[src/rtl/range_stats_pkg.sv]
// Shared types for range_stats: statistic selector and frame state.
package range_stats_pkg;

    localparam int unsigned MODE_W = 2;

    // Statistic reported at the end of a frame; encoding matches the mode pins.
    typedef enum logic [MODE_W-1:0] {
        MODE_RANGE = 2'd0,
        MODE_MIN   = 2'd1,
        MODE_MAX   = 2'd2,
        MODE_COUNT = 2'd3
    } mode_t;

    typedef enum logic {
        ST_IDLE = 1'b0,
        ST_RUN  = 1'b1
    } state_t;

endpackage

[src/rtl/range_stats_acc.sv]
// Running min/max/count accumulator for range_stats.
// Ports:
//   clk_i, rst_i          clock, synchronous active-high reset
//   init_i                load data_i as the first sample of a frame
//   update_i              fold data_i into the running statistics
//   data_i                unsigned sample
//   min_d_o/max_d_o/count_d_o  next-state statistics (combinational), so the
//                         parent can capture a result on the same edge the
//                         last sample is folded in
module range_stats_acc
    import range_stats_pkg::*;
#(
    parameter int unsigned WIDTH = 10
) (
    input  logic             clk_i,
    input  logic             rst_i,
    input  logic             init_i,
    input  logic             update_i,
    input  logic [WIDTH-1:0] data_i,
    output logic [WIDTH-1:0] min_d_o,
    output logic [WIDTH-1:0] max_d_o,
    output logic [WIDTH-1:0] count_d_o
);

    localparam logic [WIDTH-1:0] COUNT_MAX = {WIDTH{1'b1}};

    logic [WIDTH-1:0] min_q, min_d;
    logic [WIDTH-1:0] max_q, max_d;
    logic [WIDTH-1:0] count_q, count_d;

    // Next-state statistics; init takes priority over update.
    always_comb begin
        min_d   = min_q;
        max_d   = max_q;
        count_d = count_q;
        if (init_i) begin
            min_d   = data_i;
            max_d   = data_i;
            count_d = WIDTH'(1);
        end else if (update_i) begin
            if (data_i < min_q) min_d = data_i;
            if (data_i > max_q) max_d = data_i;
            // Count saturates at all-ones rather than wrapping.
            if (count_q != COUNT_MAX) count_d = count_q + WIDTH'(1);
        end
    end

    always_ff @(posedge clk_i) begin
        if (rst_i) begin
            min_q   <= '0;
            max_q   <= '0;
            count_q <= '0;
        end else begin
            min_q   <= min_d;
            max_q   <= max_d;
            count_q <= count_d;
        end
    end

    assign min_d_o   = min_d;
    assign max_d_o   = max_d;
    assign count_d_o = count_d;

endmodule

[src/rtl/range_stats.sv]
// Framed min/max/range/count statistics with a registered, mode-selected result.
// Ports:
//   clock, reset     clock, synchronous active-high reset
//   data_in          unsigned sample, valid each cycle of an open frame
//   go, finish       frame start / frame end (same-cycle sample included)
//   mode             statistic select, latched on an accepted go
//   result           selected statistic of the last completed frame
//   result_valid     one-cycle pulse when result is updated
//   busy             frame open
//   error            sticky protocol-error flag, cleared by an accepted go
module range_stats
    import range_stats_pkg::*;
#(
    parameter int unsigned WIDTH = 10
) (
    input  logic             clock,
    input  logic             reset,
    input  logic [WIDTH-1:0] data_in,
    input  logic             go,
    input  logic             finish,
    input  logic [1:0]       mode,
    output logic [WIDTH-1:0] result,
    output logic             result_valid,
    output logic             busy,
    output logic             error
);

    state_t           state_q;
    mode_t            mode_q;
    logic [WIDTH-1:0] result_q;
    logic             result_valid_q;
    logic             busy_q;
    logic             error_q;

    logic             go_accept_c;
    logic             run_c;
    mode_t            mode_eff_c;
    logic [WIDTH-1:0] stat_c;
    logic [WIDTH-1:0] min_n, max_n, count_n;

    assign go_accept_c = (state_q == ST_IDLE) && go;
    assign run_c       = (state_q == ST_RUN);

    // On a single-sample frame the mode register has not been loaded yet.
    assign mode_eff_c  = go_accept_c ? mode_t'(mode) : mode_q;

    range_stats_acc #(
        .WIDTH (WIDTH)
    ) u_acc (
        .clk_i     (clock),
        .rst_i     (reset),
        .init_i    (go_accept_c),
        .update_i  (run_c),
        .data_i    (data_in),
        .min_d_o   (min_n),
        .max_d_o   (max_n),
        .count_d_o (count_n)
    );

    // Result mux over the post-sample statistics; max >= min so range cannot underflow.
    always_comb begin
        stat_c = '0;
        case (mode_eff_c)
            MODE_RANGE: stat_c = max_n - min_n;
            MODE_MIN:   stat_c = min_n;
            MODE_MAX:   stat_c = max_n;
            MODE_COUNT: stat_c = count_n;
            default:    stat_c = '0;
        endcase
    end

    // Frame FSM with registered outputs.
    always_ff @(posedge clock) begin
        if (reset) begin
            state_q        <= ST_IDLE;
            mode_q         <= MODE_RANGE;
            result_q       <= '0;
            result_valid_q <= 1'b0;
            busy_q         <= 1'b0;
            error_q        <= 1'b0;
        end else begin
            result_valid_q <= 1'b0;
            case (state_q)
                ST_IDLE: begin
                    if (go) begin
                        mode_q  <= mode_t'(mode);
                        error_q <= 1'b0;
                        if (finish) begin
                            result_q       <= stat_c;
                            result_valid_q <= 1'b1;
                        end else begin
                            state_q <= ST_RUN;
                            busy_q  <= 1'b1;
                        end
                    end else if (finish) begin
                        error_q <= 1'b1;
                    end
                end
                ST_RUN: begin
                    // A go inside a frame is flagged but otherwise ignored.
                    if (go) error_q <= 1'b1;
                    if (finish) begin
                        result_q       <= stat_c;
                        result_valid_q <= 1'b1;
                        state_q        <= ST_IDLE;
                        busy_q         <= 1'b0;
                    end
                end
                default: begin
                    state_q <= ST_IDLE;
                    busy_q  <= 1'b0;
                end
            endcase
        end
    end

    assign result       = result_q;
    assign result_valid = result_valid_q;
    assign busy         = busy_q;
    assign error        = error_q;

endmodule

[config.mk]
export PLATFORM = ihp-sg13g2
export DESIGN_NAME = range_stats
export DESIGN_NICKNAME = d
export VERILOG_FILES = /design/src/rtl/range_stats_pkg.sv /design/src/rtl/range_stats_acc.sv /design/src/rtl/range_stats.sv
export SDC_FILE = /design/constraint.sdc
export NUM_CORES = 1
export LEC_CHECK = 0
export BUFFER_PORTS_ARGS = -buffer_cell sg13g2_buf_2
export CAP_MARGIN = 15
export CORE_MARGIN = 25
export CORE_UTILIZATION = 35
export CTS_CLUSTER_SIZE = 7
export DETAILED_ROUTE_END_ITERATION = 7
export GPL_TIMING_DRIVEN = 0
export HOLD_SLACK_MARGIN = 0.15
export PLACE_DENSITY_LB_ADDON = 0.08
export SETUP_SLACK_MARGIN = 0.05
export SLEW_MARGIN = 5
export SYNTH_ARGS = -nofsm -noshare
export SYNTH_HDL_FRONTEND = slang
export SYNTH_SLANG_ARGS = --single-unit
export TNS_END_PERCENT = 1
[constraint.sdc]
create_clock -name clock -period 5.35 [get_ports clock]
set_clock_uncertainty 0.15 [all_clocks]
set_input_delay 0.8025 -clock clock [delete_from_list [all_inputs] [get_ports clock]]
set_output_delay 0.8025 -clock clock [all_outputs]
set_load 0.03 [all_outputs]
# After elaboration in Yosys (flattened, before gate mapping)

Cells that the tools add are included.

Add/subtract/negate cells: 2
Mux-type cells: 28
Reductions and logical operators: 5
Bitwise operators: 1
$lt $le $gt $ge: 2
Equal/unequal tests: 9

Operators with widths:

| operator                                      | number |
|---|---|
| 2-to-1 mux 10 bit                             | 11 |
| one-hot mux 10 bit (4 select lines)           | 1 |
| one-hot mux 10 bit (2 select lines)           | 1 |
| adder 10 x 1 -> 10 bit, second input constant | 1 |
| > comparator 10 bit                           | 1 |
| less-than comparator 10 bit                   | 1 |
| 2-to-1 mux 1 bit                              | 10 |
| inequality test 10 bit, second input constant | 1 |
| subtractor 10 bit                             | 1 |
| inequality test 2 bit, second input constant  | 4 |
| one-hot mux 1 bit (2 select lines)            | 4 |
| == test 2 bit, second input constant          | 2 |
| AND reduction 2 bit                           | 2 |
| inequality test 3 bit, second input constant  | 1 |
| AND reduction 3 bit                           | 1 |
| == test 2 x 1 -> 1 bit, second input constant | 1 |
| logical NOT 2 bit                             | 1 |
| 2-to-1 mux 2 bit                              | 1 |
| logical AND 1 bit                             | 1 |
| NOT 1 bit                                     | 1 |

Word-level logic and storage cells: 56
Flip-flop bits (word level): 46
Input port bits: 16
Output and inout bits: 13

# Depth between registers and ports, before layout

Gate-level depths: netlist of the first run.

Depth in word-level cells: 9
Mapped depth: 18
Mapped depth without buffers: 14

# Cells and area by module

A second synthesis of the first run with hierarchy kept.

Cell total of the unflattened synthesis: 437
Area, all modules: 6406.5 um^2

Modules (own cells, without submodules):

| module          | instances | cells an instance | area each (um^2) |
|---|---|---|---|
| range_stats_acc | 1         | 228               | 3652.3 |
| range_stats     | 1         | 209               | 2754.1 |

# Worst setup path before layout of the first run

No wires, ideal clock.

Path type: input-to-reg
From: input data_in[9]
To: register result_q[9], in the netlist result[9]
Cell stages on the path: 16
Data required time: 5.079 ns
Arrival time: 2.829 ns
Path slack: 2.249 ns
Library setup time: 0.121 ns
Cells stage by stage: buf_2 -> xor2_1 -> nor3_1 -> a221oi_1 -> nor2b_2 -> buf_4 -> mux2_1 -> a221oi_1 -> a21oi_1 -> o21ai_1 -> a221oi_1 -> buf_4 -> o21ai_1 -> nand3_1 -> and4_1 -> or3_1

Word-level cells in the longest chain between the ends: 9

RTL lines:

| element                                                                   | RTL line                                     | text |
|---|---|---|
| from (decl)                                                               | range_stats.sv:18                            | `input logic [WIDTH-1:0] data_in,` |
| > comparator 10 bit / less-than comparator 10 bit (equally long branches) | range_stats_acc.sv:42, range_stats_acc.sv:41 |  |
| 2-to-1 mux 10 bit, on equally long branches                               | range_stats_acc.sv:42, range_stats_acc.sv:41 |  |
| 2-to-1 mux 10 bit                                                         | range_stats_acc.sv:40                        | `end else if (update_i) begin` |
| 2-to-1 mux 10 bit                                                         | range_stats_acc.sv:36                        | `if (init_i) begin` |
| subtractor 10 bit                                                         | range_stats.sv:64                            | `MODE_RANGE: stat_c = max_n - min_n;` |
| one-hot mux 10 bit (4 select lines) (*)                                   | range_stats.sv:63                            | `case (mode_eff_c)` |
| 2-to-1 mux 10 bit (*)                                                     | range_stats.sv:88, range_stats.sv:102        |  |
| 2-to-1 mux 10 bit                                                         | range_stats.sv:85                            | `if (go) begin` |
| one-hot mux 10 bit (2 select lines) (*)                                   | range_stats.sv:83                            | `case (state_q)` |
| to (signal assigned)                                                      | range_stats.sv:89                            | `result_q <= stat_c;` |
| to (signal assigned)                                                      | range_stats.sv:103                           | `result_q <= stat_c;` |
| to (decl)                                                                 | range_stats.sv:30                            | `logic [WIDTH-1:0] result_q;` |

Every way passes the cells marked *; elsewhere a longest branch is shown, timed or not. The select of a mux whose other input is x is not followed.
A chain may end at the register's enable or synchronous reset.

# Worst setup path after layout of the first run

From: input data_in[3]
To: register result_q[9], in the netlist result[9]

The elaborated chain is that of the path after synthesis.

==> results_dict.tcl, run 1 <==
set metrics [dict create \
    fillers 1240 \
    power_switching_uw 245 \
    nNetsFinal 612 \
    ys_types 38 \
    ys_warn_count 1 \
    final_antenna_net_count 0 \
    path_clk_slew_ps 50 \
    synthXorXnorAreaFrac 0.0302 \
    synth_area_leaders "dfrbpq_1 34%, o21ai_1 6.5%, nor2_1 6.0%, a21oi_1 5.3%, a221oi_1 4.5%" \
    pwr-share-clk 0.170 \
    sw_frac_of_total 0.273 \
    netlist_area_um2 6730 \
    cts_tree "done" \
    hp-start "result[5]" \
    core_area_um2 18700 \
    gp_congestion 0.478 \
    avgSynthCellArea_um2 13.5 \
    overflow 0 \
    port_buffers 19 \
    yosysTopAreaCell "dfrbpq_1" \
    use_metal2 0.147 \
    root_buffer "buf_4" \
    synthMuxAreaShare 0.0504 \
    cap_violations 0 \
    drv_slew 0 \
    grt_max_degree 9 \
    yosys-top-cells-count "56 x nor2_1, 48 x o21ai_1, 46 x dfrbpq_1, 42 x nand2_1, 39 x a21oi_1" \
    clockBufferDepth 2 \
    fp-row-count 36 \
    path_max_fanout 8 \
    max_freq_ghz 0.257 \
    seqCellArea_um2 2250 \
    seqPwrFrac 0.558 \
    power.density_nw_per_um2 119 \
    r2r_start "u_acc.max_q[3]" \
    synth_compound_area_frac 0.201 \
    synth_top_area_frac 0.335 \
    antenna_found_initial 0 \
    required_ps 5330 \
    vias_per_cell 6.36 \
    use_metal3 0.107 \
    cp-start-kind "input port" \
    reg2reg_depth 19 \
    drv_fanout 0 \
    cts_sinks 46 \
    hold_viol_final 0 \
    grt_usage 0.0633 \
    leakagePower_nw 722 \
    synth_comb_area_leader "simple AND/OR/NAND/NOR gates" \
    worstPathArrival_ps 3870 \
    drc 0 \
    setup_viol 0 \
    hpwl_um 13500 \
    die-area_um2 35600 \
    p_int_uw 651 \
    grt_pass1_vias 3871 \
    synth_ff_type "dfrbpq_1" \
    path_class "in -> reg" \
    metal4_usage 0.00334 \
    synth_most_common_cell "nor2_1" \
    synth-simple-area-share 0.296 \
    worstMarginPinSlew_ps 446 \
    tns_ps 0 \
    die_h_um 189 \
    cts_setup_buffers 0 \
    worst_setup_path_end_kind "register" \
    io_pins 29 \
    max-vdd-ir-drop_v 0.00121 \
    worstSetupStartpoint "data_in[3]" \
    diodes 0 \
    post-route-period-util 0.728 \
    seq_area_frac_synth 0.335 \
    power_frac_comb 0.272 \
    numCtsBuffers 9 \
    firstDrtPassIters 4 \
    holdBufCountCts 0 \
    top_usage_layer "Metal2" \
    multi_input_area_um2 3880 \
    htree_levels 3 \
    rsz0062_at_grt "false" \
    finalCriticalPeriod_ps 3890 \
    status "completed" \
    drive_above_1_share 0.101 \
    synth_cells 500 \
    cts_resized 0 \
    syn_to_final_growth_pct 11.8 \
    worstHoldPathType "reg -> reg" \
    r2r_end "result[9]" \
    hold_path_end "result[5]" \
    clkLatencyLatePin_ps 250 \
    tap_cells 0 \
    max-slew-margin-rel 0.822 \
    die_w_um 189 \
    grt_pass1_wl_um 25700 \
    power_uw 897 \
    drtIter0Drc 246 \
    wire_per_inst_um 27.8 \
    drt_wl_total_um 16600 \
    start_util 0.359 \
    ys_seq_elements 46 \
    hold_depth 2 \
    vias 3792 \
    rrSetupSlack_ps 1970 \
]
==> cell families (layout without fill, tap and decap cells) <==
logic type / Yosys count / count (layout)
other: 1 / 46
multiplexers: 18 / 18
buffers and inverters: 66 / 117
AND/OR/NAND/NOR: 226 / 226
AO/OA/AOI/OAI: 129 / 129
flip-flops: 46 / 46
XOR/XNOR: 14 / 14
==> critical path: stages <==
cell,delay [ps]
buf_8,50
buf_1,150
xnor2_1,130
nand3b_1,160
nand3b_1,170
a221oi_1,320
nor2_2,200
buf_8,120
buf_1,160
buf_8,120
buf_1,160
a21oi_1,270
nand4_1,150
o21ai_1,120
a221oi_1,110
buf_4,120
o21ai_1,150
nand3_1,150
and4_1,120
or3_1,140
==> sequential cells by signal (all words and copies together) (netlist names) <==
register,cells
mode_q,2
u_acc.max_q,10
error,1
busy,1
result,10
u_acc.count_q,10
run_c,1
result_valid,1
u_acc.min_q,10
==> worst max-delay path by stage <==
stage	to	slack, ps	cells past startpoint
floorplan	result[9]	2250	16
global placement	result[9]	1650	16
detailed placement	result[9]	1260	20
CTS	result[9]	1510	20
global route	result[8]	1280	20
finish	result[9]	1460	20
==> layout by cell type (no fill, tap or decap), drive strengths merged, types with 18 or more instances in the layout <==
cell and n:
a21oi 41, a221oi 21, buf 85, dfrbpq 46, inv 32, mux2 18, nand2 43, nand3 22
nor2 57, nor2b 26, nor3 22, o21ai 48, tiehi 46
==> area by class of cell <==
class                   count  share of cell area
clock buffers               9              0.0174
flip-flops and latches     46               0.300
repair buffers             40              0.0432
inverters                  30              0.0217
multi-input cells         387               0.516
clock inverters             2             0.00145
plain buffers              36              0.0557
tie cells                  46              0.0444
==> power groups by stage <==
stage	logic, mW	registers, mW	clock network (mW)
finish	0.244	0.500	0.152
global route	0.269	0.501	0.170
CTS	0.242	0.500	0.159
detailed placement	0.241	0.507	0
global placement	0.232	0.507	0
floorplan	0.169	0.512	0
==> metal layers <==
| metal | part of all wire | wire length, um |
|---|---|---|
| Metal2 | 0.48 | 8050 |
| Metal3 | 0.47 | 7860 |
| Metal4 | 0.041 | 673 |
| Metal5 | 0.0010 | 17 |
==> through the flow <==
step,cells,utilization,instance area (um2),hold WS (ps),worst slack [ps]
global placement,564,0.385,7220,142,1650
global route,596,0.401,7520,182,1280
finish,596,0.401,7520,157,1460
detailed placement,585,0.394,7380,143,1260
CTS,596,0.401,7520,157,1510
floorplan,545,-,7050,157,2250
(Power assumes the default switching activity.)
==> inputs of run 2 (changes only) <==
==> constraint.sdc (replaced) <==
create_clock -name clock -period 3.77 [get_ports clock]
set_clock_uncertainty 0.15 [all_clocks]
set_input_delay 0.5655 -clock clock [delete_from_list [all_inputs] [get_ports clock]]
set_output_delay 0.5655 -clock clock [all_outputs]
set_load 0.03 [all_outputs]
==> results_dict.tcl, run 2 (same netlist as run 1, synthesis figures left out) <==
set metrics [dict create \
    drc 0 \
    path_buf_inv 7 \
    postPlaceCellArea_um2 7380 \
    firstDrtPassIters 4 \
    fp-row-count 36 \
    slowest_stage "a221oi_1" \
    cts_sinks 46 \
    die_h_um 189 \
    seqPwrFrac 0.559 \
    nNetsFinal 614 \
    vias_per_cell 6.34 \
    holdBufCountCts 0 \
    finalCriticalPeriod_ps 3470 \
    drive_above_1_share 0.102 \
    diodes 0 \
    final_cell_mix "56 x nor2_1, 48 x o21ai_1, 46 x dfrbpq_1, 46 x tiehi" \
    grt_pass1_vias 3871 \
    hold_path_end "result[5]" \
    r2r_start "u_acc.min_q[9]" \
    power.density_nw_per_um2 168 \
    drv_slew 0 \
    syn_to_final_growth_pct 12.1 \
    root_buffer "buf_4" \
    r2r_end "result[7]" \
    cp-start-kind "input port" \
    cpPeakStageDelay_ps 250 \
    rrSetupSlack_ps 530 \
    worstPathArrival_ps 3440 \
    hp-start "result[5]" \
    sw_frac_of_total 0.271 \
    crit_chain "buf_8 > buf_1 > xnor2_1 > nand3b_1 > nand3b_1 > a221oi_1 > nor2_2 > buf_8 > buf_1 > buf_8 > buf_1 > a21oi_2 > a21oi_1 > o21ai_1 > a221oi_1 > buf_4 > o21ai_1 > nand3_1 > and4_1 > or3_1" \
    final_antenna_net_count 0 \
    reg2reg_depth 17 \
    post-route-period-util 0.921 \
    drt_wl_total_um 16600 \
    port_buffers 19 \
    power_mw 1.27 \
    stdcell_count 598 \
    drtIter0Drc 273 \
    whs_ps 156 \
    hold_viol_final 0 \
    tap_cells 0 \
    hpwl_um 13500 \
    clockBufferDepth 2 \
    grt_max_degree 9 \
    clkLatencyLatePin_ps 240 \
    gp_congestion 0.478 \
    p_int_uw 924 \
    max_freq_ghz 0.288 \
    grt_usage 0.0633 \
    io_pins 29 \
    fin_ws_ps 298 \
    antenna_found_initial 0 \
    vias 3794 \
    required_ps 3740 \
    power_frac_comb 0.273 \
    die_w_um 189 \
    path_max_fanout 8 \
    core_area_um2 18700 \
    cap_violations 0 \
    rsz0062_at_grt "false" \
    max-vdd-ir-drop_v 0.00170 \
    place_ws_ps -85.4 \
    power_switching_uw 344 \
    worstMarginPinSlew_ps 406 \
    pwr-share-clk 0.168 \
    htree_levels 3 \
    start_util 0.359 \
    path_clk_slew_ps 50 \
    hold_depth 2 \
    numCtsBuffers 9 \
    path_class "in -> reg" \
    worst_setup_path_end_kind "register" \
    die-area_um2 35600 \
    status "completed" \
    utilization 0.402 \
    dpl.cell_count 585 \
    overflow 0 \
    setup_viol 0 \
    max-slew-margin-rel 0.838 \
    drv_fanout 0 \
    worstHoldPathType "reg -> reg" \
    cts_tree "done" \
    leakagePower_nw 721 \
    worst_path_dominant_cell_family "compound AO/OA/AOI/OAI gates" \
    fin_area_um2 7540 \
    tns_ps 0 \
    grt_pass1_wl_um 25700 \
    wire_per_inst_um 27.8 \
    final_common_cell "nor2_1" \
]
==> run 2: changes by cell type in the layout (fill, tap and decap cells not counted), sizes merged <==
cell / previous run / this run
buf: 85 / 87
==> run 2: what timing repair did <==
action | CTS | global route
setup buffers | 0 | 2
gates resized for setup | 0 | 1
endpoints found under the setup margin | 0 | 3
==> run 2: how the worst max path moves through the flow <==
stage	startpoint	endpoint	slack, ps	cells after the start
finish	data_in[3]	result[9]	300	20
global route	data_in[0]	result[7]	100	20
CTS	data_in[3]	result[9]	170	20
detailed placement	data_in[3]	result[9]	-90	20
global placement	data_in[9]	result[9]	310	16
floorplan	data_in[9]	result[9]	910	16
==> run 2: layout make-up <==
cell class,instances,area [um2]
Fill cell,1240,11200
Multi-Input combinational cell,387,3890
Sequential cell,46,2250
Buffer,36,419
Timing Repair Buffer,42,339
Tie cell,46,334
Inverter,30,163
Clock buffer,9,131
Clock inverter,2,10.9
==> run 2: layer usage <==
metal | GRT usage | vias to the layer above | routed length, um
Metal3 | 0.107 | 123 | 7750
Metal4 | 0.00334 | 8 | 884
Metal5 | 0 | - | 98
Metal1 | - | 1925 | -
Metal2 | 0.147 | 1738 | 7880
==> run 2: worst reg2reg max path, stage delays in order (launching register included) <==
cell and delay, ps:
dfrbpq_1 180, buf_2 110, xor2_1 120, nor3_1 70, a221oi_1 360, nor2b_2 260
buf_4 140, buf_1 200, mux2_1 260, a21o_1 160, a22oi_1 180, o21ai_1 110
a221oi_1 190, buf_4 160, nand2_2 80, a221oi_1 150, o21ai_1 100, a221oi_1 130
==> run 2: power by group through the flow <==
stage / Sequential [mW] / Combinational (mW) / Clock (mW)
3_3_place_gp: 0.719 / 0.330 / 0
3_5_place_dp: 0.719 / 0.342 / 0
5_1_grt: 0.712 / 0.383 / 0.242
6_report: 0.710 / 0.346 / 0.213
4_1_cts: 0.710 / 0.343 / 0.225
2_1_floorplan: 0.727 / 0.241 / 0
==> inputs of run 3 (changes only) <==
--- a/config.mk
+++ b/config.mk
@@ -7,7 +7,7 @@
 export LEC_CHECK = 0
 export BUFFER_PORTS_ARGS = -buffer_cell sg13g2_buf_2
 export CAP_MARGIN = 15
-export CORE_MARGIN = 25
+export CORE_MARGIN = 20
 export CORE_UTILIZATION = 35
 export CTS_CLUSTER_SIZE = 7
 export DETAILED_ROUTE_END_ITERATION = 7
==> results_dict.tcl, run 3 (same netlist as run 1, synthesis figures left out) <==
set metrics [dict create \
    utilization 0.413 \
    syn_to_final_growth_pct 12.2 \
    hold_viol_final 0 \
    die-area_um2 31900 \
    die_h_um 179 \
    root_buffer "buf_4" \
    cpPeakStageDelay_ps 420 \
    path_clk_slew_ps 50 \
    firstDrtPassIters 4 \
    antenna_found_initial 0 \
    grt_pass1_wl_um 25600 \
    max-slew-margin-rel 0.808 \
    vias 3758 \
    crit_top_cell "a221oi_1" \
    nNetsFinal 615 \
    drive_above_1_share 0.102 \
    cap_violations 0 \
    numCtsBuffers 9 \
    top_usage_layer "Metal2" \
    vias_per_cell 6.27 \
    worstPathArrival_ps 3430 \
    port_buffers 19 \
    r2r_end "result[7]" \
    metal3WireLength_um 7770 \
    final_cell_mix "56 x nor2_1, 48 x o21ai_1, 46 x dfrbpq_1, 46 x tiehi, 43 x buf_1" \
    metal4_length_um 594 \
    max_freq_ghz 0.286 \
    worstMarginPinSlew_ps 481 \
    rsz0062_at_grt "false" \
    clkLatencyLatePin_ps 230 \
    hold_path_end "result[5]" \
    drtIter0Drc 233 \
    final_antenna_net_count 0 \
    cp-start-kind "input port" \
    grt_pass1_vias 3823 \
    fp-row-count 35 \
    worstHoldPathType "reg -> reg" \
    drv_slew 0 \
    stdcell_count 599 \
    diodes 0 \
    tap_cells 0 \
    post-route-period-util 0.927 \
    drt_wl_total_um 16800 \
    gp_congestion 0.482 \
    use_metal2 0.172 \
    worst_setup_path_end_kind "register" \
    required_ps 3710 \
    r2r_start "u_acc.min_q[9]" \
    slowest_stage "a221oi_1" \
    rrSetupSlack_ps 440 \
    drc 0 \
    worst_path_dominant_cell_family "compound AO/OA/AOI/OAI gates" \
    power.density_nw_per_um2 169 \
    overflow 0 \
    grt_usage 0.0724 \
    hpwl_um 13700 \
    use_metal3 0.123 \
    crit_chain "buf_2 > xor2_1 > nor3_1 > a221oi_1 > nor2b_2 > buf_2 > buf_1 > buf_2 > buf_1 > a221oi_1 > a21oi_1 > a21oi_2 > a221oi_1 > buf_4 > nand2_2 > a221oi_1 > o21ai_1 > a221oi_1" \
    fillers 1227 \
    start_util 0.368 \
    dpl.cell_count 585 \
    wl_metal2_um 8400 \
    finalCriticalPeriod_ps 3490 \
    core_area_um2 18300 \
    hold_depth 2 \
    cts_sinks 46 \
    setup_viol 0 \
    clockBufferDepth 2 \
    cts_tree "done" \
    drv_fanout 0 \
    path_class "in -> reg" \
    die_w_um 179 \
    io_pins 29 \
    hp-start "result[5]" \
    path_buf_inv 6 \
    leakagePower_nw 688 \
    max-vdd-ir-drop_v 0.00344 \
    grt_max_degree 9 \
    htree_levels 3 \
    final_common_cell "nor2_1" \
    status "completed" \
    reg2reg_depth 18 \
    path_max_fanout 8 \
    metal4_usage 0 \
    wire_per_inst_um 28.0 \
]
run 3: worst max-delay path by stage:
stage / startpoint / to / slack, ps / depth (start not counted)
4_1_cts: data_in[3] / result[8] / 120 / 20
2_1_floorplan: data_in[9] / result[9] / 910 / 16
5_1_grt: data_in[3] / result[8] / 90 / 20
6_report: data_in[9] / result[7] / 280 / 18
3_5_place_dp: data_in[3] / result[8] / -130 / 20
3_3_place_gp: data_in[9] / result[8] / 320 / 16
run 3: metrics by stage:
step           TNS, ps  hold WS, ps  setup slack [ps]  instance area [um2]  power [mW]
2_1_floorplan        0          157               906                 7050       0.967
3_3_place_gp         0          149               319                 7220        1.05
3_5_place_dp      -334          149              -126                 7380        1.06
4_1_cts              0          163               119                 7520        1.28
5_1_grt              0          182              88.1                 7550        1.33
6_report             0          160               277                 7550        1.27
run 3: area by class of cell:
cell class                 count  area [um2]  share of cell area
clock buffer                   9         131              0.0173
timing repair buffer          43         347              0.0459
tie                           46         334              0.0442
sequential                    46        2250               0.299
inverter                      30         163              0.0216
clock inverter                 2        10.9             0.00144
multi-input combinational    387        3890               0.515
buffer                        36         419              0.0555
run 3: power breakdown:
part           switching [mW]  total (mW)  internal, mW
logic                   0.207       0.347         0.140
clock network           0.125       0.216        0.0899
registers              0.0152       0.711         0.695
run 3: what timing repair did:
action / CTS / global route
gates resized for setup: 0 / 1
setup buffers: 0 / 3
hold buffers: 0 / 0
setup endpoints to repair: 0 / 3
run 3: per-layer routing:
metal   vias up  part of all wire
Metal1     1923                 -
Metal4        3             0.035
Metal2     1728              0.50
Metal5        -            0.0014
Metal3      104              0.46
run 3: worst reg2reg max path, stage delays in order, from the launching register on:
cell	delay (ps)
dfrbpq_1	180
buf_2	110
xor2_1	120
nor3_1	70
a221oi_1	420
nor2b_2	260
buf_2	130
buf_1	210
buf_2	160
buf_1	200
a221oi_1	140
a21oi_1	180
a21oi_2	100
a221oi_1	140
buf_4	170
nand2_2	80
a221oi_1	150
o21ai_1	100
a221oi_1	140
